## src/rtl/sevga_vram_readback.sv

```systemverilog
// SE-VGA VRAM CPU read-back port: answers 68000 reads in the card window
// by fetching hi byte from CE0 and lo byte from CE1 in free video slots.
module sevga_vram_readback #(
  parameter logic [7:0] WIN_BASE = 8'hFC,
  parameter int         SYNC_LEN = 2
) (
  input  logic        pixClk,
  input  logic        nReset,
  input  logic [23:1] cpuAddr,
  input  logic        ncpuAS,
  input  logic        ncpuUDS,
  input  logic        ncpuLDS,
  input  logic        cpuRnW,
  input  logic        vidActive,
  input  logic [2:0]  vidSeq,
  input  logic [7:0]  vramDataIn,
  output logic [14:0] rdAddr,
  output logic        nrdOE,
  output logic        nrdCE0,
  output logic        nrdCE1,
  output logic [15:0] cpuDataOut,
  output logic        cpuDataOE,
  output logic        nDTACK
);

  typedef enum logic [1:0] {
    IDLE,
    RD_HI,
    RD_LO,
    ACK
  } state_t;

  state_t state;
  state_t stateNext;

  logic [SYNC_LEN-1:0] asSync;
  logic [SYNC_LEN-1:0] udsSync;
  logic [SYNC_LEN-1:0] ldsSync;
  logic asS;
  logic udsS;
  logic ldsS;

  logic hit;
  logic slotOk;
  logic startRd;
  logic latchHi;
  logic latchLo;
  logic reading;

  logic [7:0] dataHi;
  logic [7:0] dataLo;

  always_ff @(negedge pixClk or negedge nReset) begin
    if (!nReset) begin
      asSync  <= '1;
      udsSync <= '1;
      ldsSync <= '1;
    end else begin
      asSync  <= {asSync[SYNC_LEN-2:0], ncpuAS};
      udsSync <= {udsSync[SYNC_LEN-2:0], ncpuUDS};
      ldsSync <= {ldsSync[SYNC_LEN-2:0], ncpuLDS};
    end
  end

  assign asS  = asSync[SYNC_LEN-1];
  assign udsS = udsSync[SYNC_LEN-1];
  assign ldsS = ldsSync[SYNC_LEN-1];

  assign hit = !asS && cpuRnW
            && (cpuAddr[23:16] == WIN_BASE)
            && (!udsS || !ldsS);

  // Slots 1..4 leave room for both byte reads before slot 0.
  assign slotOk = !vidActive
               || ((vidSeq >= 3'd1) && (vidSeq <= 3'd4));

  always_comb begin
    stateNext = state;
    startRd   = 1'b0;
    latchHi   = 1'b0;
    latchLo   = 1'b0;
    unique case (state)
      IDLE: begin
        if (hit && slotOk) begin
          startRd   = 1'b1;
          stateNext = !udsS ? RD_HI : RD_LO;
        end
      end
      RD_HI: begin
        if (asS) begin
          stateNext = IDLE;
        end else begin
          latchHi   = 1'b1;
          stateNext = !ldsS ? RD_LO : ACK;
        end
      end
      RD_LO: begin
        if (asS) begin
          stateNext = IDLE;
        end else begin
          latchLo   = 1'b1;
          stateNext = ACK;
        end
      end
      ACK: begin
        if (asS) stateNext = IDLE;
      end
    endcase
  end

  always_ff @(negedge pixClk or negedge nReset) begin
    if (!nReset) state <= IDLE;
    else         state <= stateNext;
  end

  always_ff @(negedge pixClk or negedge nReset) begin
    if (!nReset) begin
      dataHi <= 8'hFF;
      dataLo <= 8'hFF;
    end else if (startRd) begin
      dataHi <= 8'hFF;
      dataLo <= 8'hFF;
    end else begin
      if (latchHi) dataHi <= vramDataIn;
      if (latchLo) dataLo <= vramDataIn;
    end
  end

  assign reading    = (state == RD_HI) || (state == RD_LO);
  assign rdAddr     = reading ? cpuAddr[15:1] : 15'd0;
  assign nrdOE      = !reading;
  assign nrdCE0     = (state != RD_HI);
  assign nrdCE1     = (state != RD_LO);
  assign nDTACK     = (state != ACK);
  assign cpuDataOE  = (state == ACK);
  assign cpuDataOut = {dataHi, dataLo};

endmodule

```

## config.mk

```make
export PLATFORM = asap7
export DESIGN_NAME = sevga_vram_readback
export DESIGN_NICKNAME = d
export VERILOG_FILES = /design/src/rtl/sevga_vram_readback.sv
export SDC_FILE = /design/constraint.sdc
export NUM_CORES = 1
export LEC_CHECK = 0
export BUFFER_PORTS_ARGS = -buffer_cell BUFx2_ASAP7_75t_R
export CORE_AREA = 1 1 7.3 8.7
export CORNER = BC
export CTS_CLUSTER_SIZE = 12
export DETAILED_ROUTE_END_ITERATION = 8
export DIE_AREA = 0 0 8.3 9.7
export GPL_TIMING_DRIVEN = 0
export PLACE_DENSITY = 0.87
export SLEW_MARGIN = 20
export SYNTH_ARGS = -nofsm -noshare
export SYNTH_HDL_FRONTEND = slang
export SYNTH_SLANG_ARGS = --single-unit
```

## constraint.sdc

```tcl
# times in ps, capacitances in fF
create_clock -name pixClk -period 320 [get_ports pixClk]
set_input_delay 48 -clock pixClk [delete_from_list [all_inputs] [get_ports pixClk]]
set_output_delay 48 -clock pixClk [all_outputs]
set_load 2 [all_outputs]
```

# Yosys cells after proc, flatten, opt, wreduce, memory -nomap -nowiden
# Index checks and enable logic that the tools add are counted.
dict set report word_totals {
  inputBits 41
  wordCells 51
  rom_bits 0
  latchBits 0
  out_inout_bits 36
  mem_count 0
  ff_bits 24
  ram_bits 0
}
dict set report classes {
  n_reduce_logical 17
  n_bitwise 0
  n_div 0
  n_lt_le_gt_ge 2
  add_sub_neg 0
  muxes 17
  multipliers 0
  n_eq_ne 9
  shift 0
}
# cell count
set op_table {}
lappend op_table {{$mux W8} 4}
lappend op_table {{$mux W15} 1}
lappend op_table {{$mux W2} 5}
lappend op_table {{$eq A8 B8 Y1 const B} 1}
lappend op_table {{$pmux W2 S4} 1}
lappend op_table {{$mux W1} 6}
lappend op_table {{$ne A2 B2 Y1 const B} 3}
lappend op_table {{$logic_and A1 B1 Y1} 5}
lappend op_table {{$logic_not A1 Y1} 5}
lappend op_table {{$eq A2 B2 Y1 const B} 2}
lappend op_table {{$ne A2 B1 Y1 const B} 2}
lappend op_table {{$reduce_bool A2 Y1} 2}
lappend op_table {{$ge A3 B1 Y1 const B} 1}
lappend op_table {{$le A3 B3 Y1 const B} 1}
lappend op_table {{$logic_or A1 B1 Y1} 3}
lappend op_table {{$eq A2 B1 Y1 const B} 1}
lappend op_table {{$logic_not A2 Y1} 1}
lappend op_table {{$reduce_and A2 Y1} 1}

# Longest topological paths before layout
# Gate-level depths: netlist (run 1).
dict set report logic_depth {
  word_depth 8
  ltp_mapped 6
  depth_no_buf 4
}

==> qor.log, run 1 <==
[logic_synthesis] synthesized cell area 20.3 um2
[final_layout] layout-stage area growth over the synthesis result 69.6%
[logic_synthesis] cell with the most instances after synthesis INVx1_ASAP7_75t_R
[logic_synthesis] biggest area contributors in the synthesized netlist DFFASRHQNx1_ASAP7_75t_R 45%, AND4x1_ASAP7_75t_R 8.6%, OR2x6_ASAP7_75t_R 7.8%
[outcome] violations in the final reports setup timing
[logic_synthesis] Cell variety after synth 23
[detailed_routing] total routed wirelength 532 um
[global_route] maximum number of pins on one net before global-route repair 25
[critical_path] required time reported for the critical path endpoint 272 ps
[die] area enclosed by the die boundary 80.5 um2
[placement] RePlAce Congestion 0.514
[detailed_routing] DR iter-0 viols 27
[logic_synthesis] synthesized netlist cell count 148
[cts] Post-CTS Hold Buffers 0
[timing] number of setup violations in the final report 33
[detailed_routing] DRT antenna net count 0
[cts] cell at the root of the clock tree BUFx2_ASAP7_75t_R
[cts] # H-tree levels 1
[global_route] global routing usage on M4 4.38%
[global_route] M3 global-route usage 17.2%
[placement] placed standard-cell area 29.0 um2
[die] starting density of the core 42.8%
[logic_synthesis] register bit count reported by yosys 24
[logic_synthesis] top cell type's share of synthesized area 44.9%
[outcome] status finished, violations left
[critical_path] maximum fanout along the worst path 5
[placement] number of buffers added on ports 76
[die] Core ar. 47.4 um2
[die] Row Count 28
[logic_synthesis] mean cell area of the mapped netlist 0.137 um2
[global_route] global-route layer with the greatest usage M3
[critical_path] Critical Path AT 343 ps
[detailed_routing] number of iterations in the first detailed-routing pass 3
[detailed_routing] number of DRC violations after detailed routing 0
[timing] number of max-slew violations in the final report 0
[pwr] power density normalized to cell area 9030 nW/um2
[cts] clock transition at the registers of the reported paths 12 ps
[global_route] M2 usage in global routing 14.3%
[detailed_routing] Routed WL per cell 1.50 um
[cts] TritonCTS sink count 24
[global_route] global-route usage over all layers 8.22%
[run] Max Cap Viol 0
[final_layout] ratio of cells with drive above 1 in the final layout 52.8%
[die] die width 8.30 um
[die] Vert. Die Dim 9.70 um
[timing] clock skew 5.11 ps
[final_layout] Design Area, Final 34.4 um2
[logic_synthesis] dominant cell type by area after synthesis DFFASRHQNx1_ASAP7_75t_R
[final_layout] FILL cells 220
[global_route] global-route wire length before repair 851 um
[detailed_routing] via-per-instance ratio 5.43
[final_layout] number of nets in the layout 341
[critical_path] start-to-end type of the worst setup path register to output pin
[min_path] path category of the worst min-delay check register to register
[pwr] peak supply drop 2.94 mV
[placement] Placement Setup Slack -44.9 ps
[logic_synthesis] leading cell types by count after synthesis 28 x INVx1_ASAP7_75t_R, 24 x DFFASRHQNx1_ASAP7_75t_R, 17 x AND4x1_ASAP7_75t_R, 17 x AO21x1_ASAP7_75t_R, 16 x AND2x2_ASAP7_75t_R
[timing] headroom to the max-slew limit 67.2%
[cts] worst-case clock buffer depth 2
[critical_path] CP Launch Type register
[logic_synthesis] yosys warns 1
[cts] TritonCTS clock tree built
[timing] RSZ-0062 raised after global routing true
[timing] final worst setup slack -70.8 ps
[die] number of placed I/O pins 77
[placement] post-detailed-placement half-perimeter wirelength 370 um
[logic_synthesis] top flip-flop cell by instance count after synthesis DFFASRHQNx1_ASAP7_75t_R
[timing] count of endpoints failing hold in the final timing report 0
[timing] final worst hold slack 27.3 ps
[logic_synthesis] asr flop ratio synth 100%
[global_route] global-route congestion overflow total 0
[timing] Tightest Pin Transition 105 ps
[global_route] number of global-route vias before repair 1942
[cts] worst-skew pair later-pin latency 49 ps
[pwr] cell leakage power 0.0246 uW
[final_layout] count of antenna diodes in the layout 0
[logic_synthesis] sequential area share after synthesis 44.9%
[detailed_routing] via count 1929
[critical_path] CP endpoint kind output pin
[final_layout] final core utilization 72.6%
[cts] CTS buffer count 3
==> kinds of logic after synthesis <==
group           after synthesis  share of synthesized area (%)
compound gates               24                           11.3
buf+inv                      38                           10.7
flops                        24                           44.9
other cells                   1                          0.216
simple gates                 61                           32.9
==> sequential cells by signal (all words and copies together), names as in the netlist <==
name	count
dataHi	8
dataLo	8
asSync	2
ldsSync	2
state	2
udsSync	2
==> critical path: stages (launching register included) <==
cell	delay, ps
DFFASRHQNx1_ASAP7_75t_R	42
BUFx6f_ASAP7_75t_R	18
INVx6_ASAP7_75t_R	7
NAND2x2_ASAP7_75t_R	7
NAND2x2_ASAP7_75t_R	14
BUFx6f_ASAP7_75t_R	16
AND2x2_ASAP7_75t_R	15
BUFx3_ASAP7_75t_R	13
==> power by group <==
part / switching, uW / leakage [uW] / internal, uW
registers: 3.18 / 0.00254 / 85.1
logic: 30.5 / 0.0211 / 48.5
clock network: 70.2 / 0.000978 / 72.8
total: 104 / 0.0246 / 206
==> layer usage <==
| metal | wire length (um) | up-vias |
|---|---|---|
| M6 | 0 | 0 |
| M2 | 143 | 943 |
| M7 | 0 | - |
| M5 | 37 | 0 |
| M3 | 271 | 173 |
| M4 | 78 | 56 |
| M1 | - | 757 |
==> through the flow <==
step	power (uW)	setup TNS, ps	std cells
final	310	-1305	355
after global routing	324	-1541	355
after CTS	308	-1367	349
after detailed placement	178	-1222	303
after global placement	177	-1188	303
after floorplan	152	-626	171
==> final cells by class <==
type                       count  area (um2)  share of cell area (%)
buffer                         6       0.773                    2.25
clock buffer                   4       0.656                    1.91
clock inverter                24        1.05                    3.05
inverter                      28        1.33                    3.86
multi-input combinational     85        9.83                    28.6
sequential                    24        9.10                    26.5
tap                           56        1.63                    4.75
tie                           24        1.05                    3.05
timing repair buffer         104        8.97                    26.1
==> layout by cell type, fill, tap and decap left out, types with 10 or more instances in the layout <==
master	Yosys	layout
AO21x1_ASAP7_75t_R	17	17
DFFASRHQNx1_ASAP7_75t_R	24	24
OR2x6_ASAP7_75t_R	9	15
BUFx6f_ASAP7_75t_R	0	10
INVx1_ASAP7_75t_R	28	49
BUFx2_ASAP7_75t_R	5	47
AND2x2_ASAP7_75t_R	16	11
TIEHIx1_ASAP7_75t_R	1	24
AND4x1_ASAP7_75t_R	17	17
BUFx3_ASAP7_75t_R	3	55
==> timing repair <==
| action | in CTS | in global routing |
|---|---|---|
| setup buffers | 19 | 9 |
| setup endpoints to repair | 36 | 36 |
| cloned | 1 | 0 |
| gates resized for setup | 57 | 9 |
| pin swaps | 7 | 5 |
==> final timing paths <==
check,endpoint,cells past startpoint,slack (ps),startpoint
min in group asynchronous,state[0]$_DFFE_NN0P_,1,177,nReset
worst max-delay path,rdAddr[11],7,-71,state[0]$_DFFE_NN0P_
worst min register to register,asSync[1]$_DFF_NN1_,1,27,asSync[0]$_DFF_NN1_
worst max register to register,dataLo[4]$_DFFE_NN1P_,6,122,state[0]$_DFFE_NN0P_
worst min-delay path,asSync[1]$_DFF_NN1_,1,27,asSync[0]$_DFF_NN1_
max in group asynchronous,dataHi[4]$_DFFE_NN1P_,1,93,nReset
Power figures use the tool's default switching activity.
==> run 2: changes to the inputs <==
- CORE_AREA: 1 1 7.3 8.7 -> 1 1 6.9 8.3
- DIE_AREA: 0 0 8.3 9.7 -> 0 0 7.9 9.3
- PLACE_DENSITY: 0.87 -> 0.94
==> qor.log, run 2 (synthesis gave the netlist of run 1 again) <==
[min_path] path category of the worst min-delay check register to register
[detailed_routing] DRT antenna net count 0 [unchanged]
[detailed_routing] M2 Routed Length 126 um [-12%]
[final_layout] layout-stage area growth over the synthesis result 64.1%
[critical_path] Critical Path AT 344 ps [about the same]
[critical_path] Reg2Reg Depth 5 [-1]
[cts] Post-CTS Hold Buffers 0 [unchanged]
[cts] TritonCTS sink count 24 [unchanged]
[critical_path] worst setup path start state[0]$_DFFE_NN0P_
[global_route] number of global-route vias before repair 1973 [+1.6%]
[critical_path] kind of cell with the highest combined delay on the critical path buffers and inverters
[placement] placed standard-cell area 28.9 um2 [-0.40%]
[final_layout] final core utilization 81.2% [+8.6 points]
[timing] RSZ-0062 raised after global routing true
[detailed_routing] wire length on M4 76 um [-2.6%]
[critical_path] CP endpoint kind output pin
[pwr] combinational cell fraction of total power 29.3% [+3.8 points]
[min_path] endpoint of the worst hold path ldsSync[1]$_DFF_NN1_
[outcome] status finished, violations left
[critical_path] minimum setup slack among reg-to-reg paths 123 ps [about the same]
[global_route] global-route usage over all layers 8.26% [+0.048 points]
[detailed_routing] DR iter-0 viols 41 [+52%]
[timing] headroom to the max-slew limit 68.7% [+1.5 points]
[detailed_routing] number of DRC violations after detailed routing 0 [unchanged]
[global_route] maximum number of pins on one net before global-route repair 25 [unchanged]
[detailed_routing] total routed wirelength 545 um [+2.4%]
[critical_path] maximum fanout along the worst path 5 [unchanged]
[final_layout] biggest regs dataHi (8), dataLo (8)
[pwr] power spent charging and discharging nets 101 uW [-2.7%]
[final_layout] count of antenna diodes in the layout 0 [unchanged]
[critical_path] required time reported for the critical path endpoint 272 ps [about the same]
[critical_path] CP Launch Type register
[placement] placed cell count 299 [-1.3%]
[cts] clock transition at the registers of the reported paths 11 ps [about the same]
[final_layout] highest-count cells in the layout ignoring fill and taps 50 x BUFx3_ASAP7_75t_R, 50 x INVx1_ASAP7_75t_R, 47 x BUFx2_ASAP7_75t_R
[critical_path] Critical-path top delay cell DFFASRHQNx1_ASAP7_75t_R
[pwr] part of the power in the clock network 37.2% [-8.9 points]
[global_route] global-route wire length before repair 778 um [-8.6%]
[critical_path] start-to-end type of the worst setup path register to output pin
[die] number of placed I/O pins 77 [unchanged]
[pwr] sequential share of power 33.5% [+5.1 points]
[critical_path] critical path depth 7 [unchanged]
[min_path] worst hold path startpoint ldsSync[0]$_DFF_NN1_
[die] Core ar. 40.9 um2 [-14%]
[timing] clock skew 4.69 ps [-0.419 ps]
[critical_path] ordered cell list for the critical path BUFx6f, INVx6, NAND2x2, NAND2x2, BUFx6f, AND2x2, BUFx3
[placement] number of buffers added on ports 76 [unchanged]
[timing] number of setup violations in the final report 25 [-24%]
[final_layout] count of placed standard cells in the final layout, fillers left out 345 [-2.8%]
[detailed_routing] Routed WL per cell 1.58 um [+5.4%]
[die] area enclosed by the die boundary 73.5 um2 [-8.7%]
[detailed_routing] via count 1958 [+1.5%]
[cts] CTS buffer count 3 [unchanged]
[min_path] worst hold stages 1 [unchanged]
[timing] final worst setup slack -71.8 ps [-1.07 ps]
[pwr] cell leakage power 0.0234 uW [-4.8%]
[timing] Tightest Pin Transition 100 ps [-4.69 ps]
[detailed_routing] via-per-instance ratio 5.68 [+4.4%]
[cts] cell at the root of the clock tree BUFx2_ASAP7_75t_R
[final_layout] number of nets in the layout 336 [-1.5%]
[pwr] cell-internal power 163 uW [-21%]
[critical_path] terminus of the critical flop-to-flop path dataLo[1]$_DFFE_NN1P_
[timing] number of max-slew violations in the final report 0 [unchanged]
[outcome] violations in the final reports setup timing
[critical_path] critical register-to-register path startpoint udsSync[1]$_DFF_NN1_
[critical_path] Crit path buffers/inverters 4 [unchanged]
[pwr] peak supply drop 5.11 mV [+74%]
[placement] Placement Setup Slack -43.6 ps [+1.30 ps]
[final_layout] Design Area, Final 33.3 um2 [-3.3%]
[detailed_routing] number of iterations in the first detailed-routing pass 2 [-1]
[die] starting density of the core 49.5% [+6.7 points]
[die] Vert. Die Dim 9.30 um [-4.1%]
[critical_path] peak per-stage delay on the critical path 43 ps [about the same]
[pwr] power density normalized to cell area 7940 nW/um2 [-12%]
[cts] TritonCTS clock tree built
[die] die width 7.90 um [-4.8%]
[run] Max Cap Viol 0 [unchanged]
[placement] post-detailed-placement half-perimeter wirelength 361 um [-2.6%]
[detailed_routing] M3 wirelength from detailed routing 289 um [+6.6%]
[die] Row Count 26 [-7.1%]
[timing] count of endpoints failing hold in the final timing report 0 [unchanged]
[cts] worst-case clock buffer depth 2 [unchanged]
[final_layout] ratio of cells with drive above 1 in the final layout 51.2% [-1.6 points]
[cts] # H-tree levels 1 [unchanged]
[timing] final worst hold slack 30.7 ps [+3.38 ps]
[cts] worst-skew pair later-pin latency 47 ps [-2 ps]
[pwr] fraction of power spent switching nets 38.3% [+4.8 points]
[global_route] global-route congestion overflow total 0 [unchanged]
[placement] RePlAce Congestion 0.509 [-1.1%]
==> run 2: cell types whose count changed in the layout (fill, tap and decap cells not counted), sizes merged <==
| cell | change |
|---|---|
| BUF | -6 |
==> run 2: repair_timing <==
| action | 4_1_cts | 5_1_grt |
|---|---|---|
| pin swaps | 3 | 6 |
| cloned | 1 | 0 |
| hold endpoints to repair | 0 | 0 |
| setup buffers | 11 | 9 |
| resized for setup | 35 | 26 |
| endpoints found under the setup margin | 29 | 36 |
==> run 2: worst register-to-register path, stage by stage (launching register included) <==
cell and delay (ps):
DFFASRHQNx1_ASAP7_75t_R 48, OA211x2_ASAP7_75t_R 24, AND5x1_ASAP7_75t_R 30, AND4x2_ASAP7_75t_R 41
BUFx12f_ASAP7_75t_R 23, OR2x6_ASAP7_75t_R 17
==> run 2: cell type report <==
cell class / count / area, um2
clock buffer: 3 / 0.219
tie: 24 / 1.05
tap: 52 / 1.52
clock inverter: 24 / 1.05
inverter: 28 / 1.31
buffer: 8 / 1.01
fill: 154 / 7.68
timing repair buffer: 97 / 8.30
multi-input combinational: 85 / 9.71
sequential: 24 / 9.10
==> run 2: power by group through the flow <==
stage | logic [uW] | registers [uW] | clock network, uW
after floorplan | 39.3 | 89.4 | 23.3
after detailed placement | 64.5 | 89.8 | 23.3
after CTS | 69.5 | 88.2 | 96.0
final | 77.4 | 88.3 | 98.2
after global routing | 80.3 | 88.5 | 107
after global placement | 63.6 | 89.7 | 23.3
==> run 2: worst max path at each step <==
stage                 end  slack, ps
6_report        rdAddr[1]        -72
5_1_grt         rdAddr[1]        -80
4_1_cts         rdAddr[0]        -71
3_5_place_dp   rdAddr[11]        -44
3_3_place_gp   rdAddr[10]        -43
2_1_floorplan  rdAddr[10]        -27
==> run 2: routing by layer <==
layer / share of wire [%] / track usage (%)
M3: 53 / 17.1
M6: 0 / 0
M7: 0 / 0
M2: 23 / 13.6
M4: 14 / 3.45
M5: 9.7 / 6.35
==> run 2: stage by stage <==
| step | TNS (ps) | power (uW) |
|---|---|---|
| floorplan | -626 | 152 |
| global placement | -1195 | 177 |
| detailed placement | -1216 | 178 |
| CTS | -1284 | 254 |
| global route | -1529 | 276 |
| finish | -1321 | 264 |
==> run 3: changes to the inputs <==
- CORE_AREA: 1 1 6.9 8.3 -> 1.2 1.2 7.1 8.5
- DIE_AREA: 0 0 7.9 9.3 -> 0 0 8.3 9.7
==> qor.log, run 3 (synthesis gave the netlist of run 1 again) <==
[outcome] status finished, violations left
[outcome] violations in the final reports setup timing
[run] Max Cap Viol 0 [unchanged]
[final_layout] number of nets in the layout 341 [+1.5%]
[cts] CTS buffer count 3 [unchanged]
[final_layout] ratio of cells with drive above 1 in the final layout 52.3% [+1.2 points]
[final_layout] highest-count cells in the layout ignoring fill and taps 51 x BUFx3_ASAP7_75t_R, 50 x INVx1_ASAP7_75t_R, 46 x BUFx2_ASAP7_75t_R
[critical_path] required time reported for the critical path endpoint 272 ps [about the same]
[cts] TritonCTS clock tree built
[die] Core ar. 40.9 um2 [unchanged]
[final_layout] biggest regs dataHi (8), dataLo (8)
[timing] Tightest Pin Transition 106 ps [+5.79 ps]
[die] Row Count 26 [unchanged]
[timing] number of setup violations in the final report 35 [+40%]
[cts] clock transition at the registers of the reported paths 12 ps [about the same]
[global_route] global-route congestion overflow total 0 [unchanged]
[critical_path] CP Launch Type register
[critical_path] critical register-to-register path startpoint udsSync[1]$_DFF_NN1_
[cts] worst-skew pair later-pin latency 48 ps [about the same]
[timing] RSZ-0062 raised after global routing true
[detailed_routing] DR iter-0 viols 53 [+29%]
[die] area enclosed by the die boundary 80.5 um2 [+9.6%]
[critical_path] Critical-path top delay cell DFFASRHQNx1_ASAP7_75t_R
[min_path] worst hold path startpoint ldsSync[0]$_DFF_NN1_
[timing] final sum of negative setup slack -1439 ps [-119 ps]
[critical_path] kind of cell with the highest combined delay on the critical path buffers and inverters
[pwr] cell leakage power 0.0256 uW [+9.3%]
[pwr] part of the power in the clock network 37.2% [about the same]
[timing] clock skew 4.90 ps [+0.208 ps]
[pwr] peak supply drop 5.11 mV [about the same]
[cts] # H-tree levels 1 [unchanged]
[critical_path] CP endpoint kind output pin
[placement] number of buffers added on ports 76 [unchanged]
[pwr] combinational cell fraction of total power 29.9% [+0.6 points]
[critical_path] Reg2Reg Depth 5 [unchanged]
[timing] final worst hold slack 30.4 ps [-0.247 ps]
[cts] TritonCTS sink count 24 [unchanged]
[min_path] path category of the worst min-delay check register to register
[final_layout] commonest non-fill, non-tap cell in the layout BUFx3_ASAP7_75t_R
[final_layout] count of antenna diodes in the layout 0 [unchanged]
[detailed_routing] via count 2079 [+6.2%]
[critical_path] maximum fanout along the worst path 6 [+1]
[detailed_routing] via-per-instance ratio 5.94 [+4.7%]
[placement] placed standard-cell area 28.9 um2 [unchanged]
[timing] count of endpoints failing hold in the final timing report 0 [unchanged]
[detailed_routing] number of iterations in the first detailed-routing pass 2 [unchanged]
[critical_path] Critical Path AT 351 ps [+8 ps]
[placement] RePlAce Congestion 0.477 [-6.2%]
[final_layout] layout-stage area growth over the synthesis result 69.6%
[die] number of placed I/O pins 77 [unchanged]
[critical_path] ordered cell list for the critical path INVx1, BUFx6f, NAND2x2, NAND2x2, BUFx6f, AND2x2, BUFx3
[placement] post-detailed-placement half-perimeter wirelength 381 um [+5.7%]
[timing] final worst setup slack -79.4 ps [-7.57 ps]
[global_route] global-route usage over all layers 8.83% [+0.57 points]
[pwr] power spent charging and discharging nets 105 uW [+3.5%]
[detailed_routing] DRT antenna net count 0 [unchanged]
[timing] number of max-slew violations in the final report 0 [unchanged]
[pwr] cell-internal power 164 uW [+0.68%]
[min_path] endpoint of the worst hold path ldsSync[1]$_DFF_NN1_
[global_route] maximum number of pins on one net before global-route repair 25 [unchanged]
[die] starting density of the core 49.5% [unchanged]
[pwr] fraction of power spent switching nets 39.0% [+0.66 points]
[detailed_routing] Routed WL per cell 1.96 um [+24%]
[pwr] sequential share of power 32.9% [-0.6 points]
[die] die width 8.30 um [+5.1%]
[critical_path] Crit path buffers/inverters 4 [unchanged]
[final_layout] final core utilization 84.0% [+2.7 points]
[timing] headroom to the max-slew limit 66.9% [-1.8 points]
[final_layout] Design Area, Final 34.4 um2 [+3.4%]
[detailed_routing] total routed wirelength 687 um [+26%]
[critical_path] start-to-end type of the worst setup path register to output pin
[die] Vert. Die Dim 9.70 um [+4.3%]
[cts] cell at the root of the clock tree BUFx2_ASAP7_75t_R
[critical_path] terminus of the critical flop-to-flop path dataLo[2]$_DFFE_NN1P_
[critical_path] worst setup path start state[1]$_DFFE_NN0P_
[critical_path] minimum setup slack among reg-to-reg paths 117 ps [-6 ps]
[pwr] power density normalized to cell area 7810 nW/um2 [-1.6%]
[global_route] global-route wire length before repair 897 um [+15%]
[global_route] number of global-route vias before repair 1983 [+0.51%]
[min_path] worst hold stages 1 [unchanged]
[detailed_routing] number of DRC violations after detailed routing 0 [unchanged]
[cts] worst-case clock buffer depth 2 [unchanged]
[critical_path] peak per-stage delay on the critical path 44 ps [about the same]
run 3: cell type report:
| type | count | area (um2) |
|---|---|---|
| fillers | 138 | 6.56 |
| clock inverters | 24 | 1.05 |
| flip-flops and latches | 24 | 9.10 |
| well taps | 52 | 1.52 |
| inverters | 28 | 1.28 |
| tie cells | 24 | 1.05 |
| clock buffers | 3 | 0.219 |
| repair buffers | 102 | 9.16 |
| multi-input cells | 85 | 9.89 |
| plain buffers | 8 | 1.12 |
run 3: per-stage QoR:
step | total power, uW | cells | worst slack [ps]
after floorplan | 152 | 171 | -26.8
after global placement | 177 | 299 | -43.2
after detailed placement | 178 | 299 | -45.0
after global routing | 281 | 350 | -87.0
after CTS | 257 | 343 | -74.4
final | 269 | 350 | -79.4
run 3: what timing repair did:
item,CTS,global route
pin swaps,4,4
setup endpoints to repair,31,36
hold endpoints to repair,0,0
gates cloned,1,0
gates resized for setup,48,26
hold buffers,0,0
setup buffers,17,8
run 3: power groups by stage:
stage / Combinational (uW) / Sequential (uW) / Clock (uW)
final: 80.3 / 88.4 / 100
after global routing: 83.2 / 88.6 / 110
after CTS: 73.5 / 88.1 / 95.9
after detailed placement: 64.5 / 89.7 / 23.3
after global placement: 63.6 / 89.6 / 23.3
after floorplan: 39.3 / 89.4 / 23.3
run 3: how the worst max path moves through the flow:
stage	end	slack (ps)	cells after the start
floorplan	rdAddr[10]	-27	6
global placement	rdAddr[6]	-43	7
detailed placement	rdAddr[10]	-45	7
CTS	rdAddr[4]	-74	7
global route	rdAddr[5]	-87	7
finish	rdAddr[10]	-79	7
run 3: layer usage:
layer	wire length [um]	part of all wire [%]	GRT usage (%)
M7	0	0	0
M4	82	12	4.08
M2	188	27	14.4
M5	52	7.6	6.07
M3	364	53	18.6
M6	0	0	0
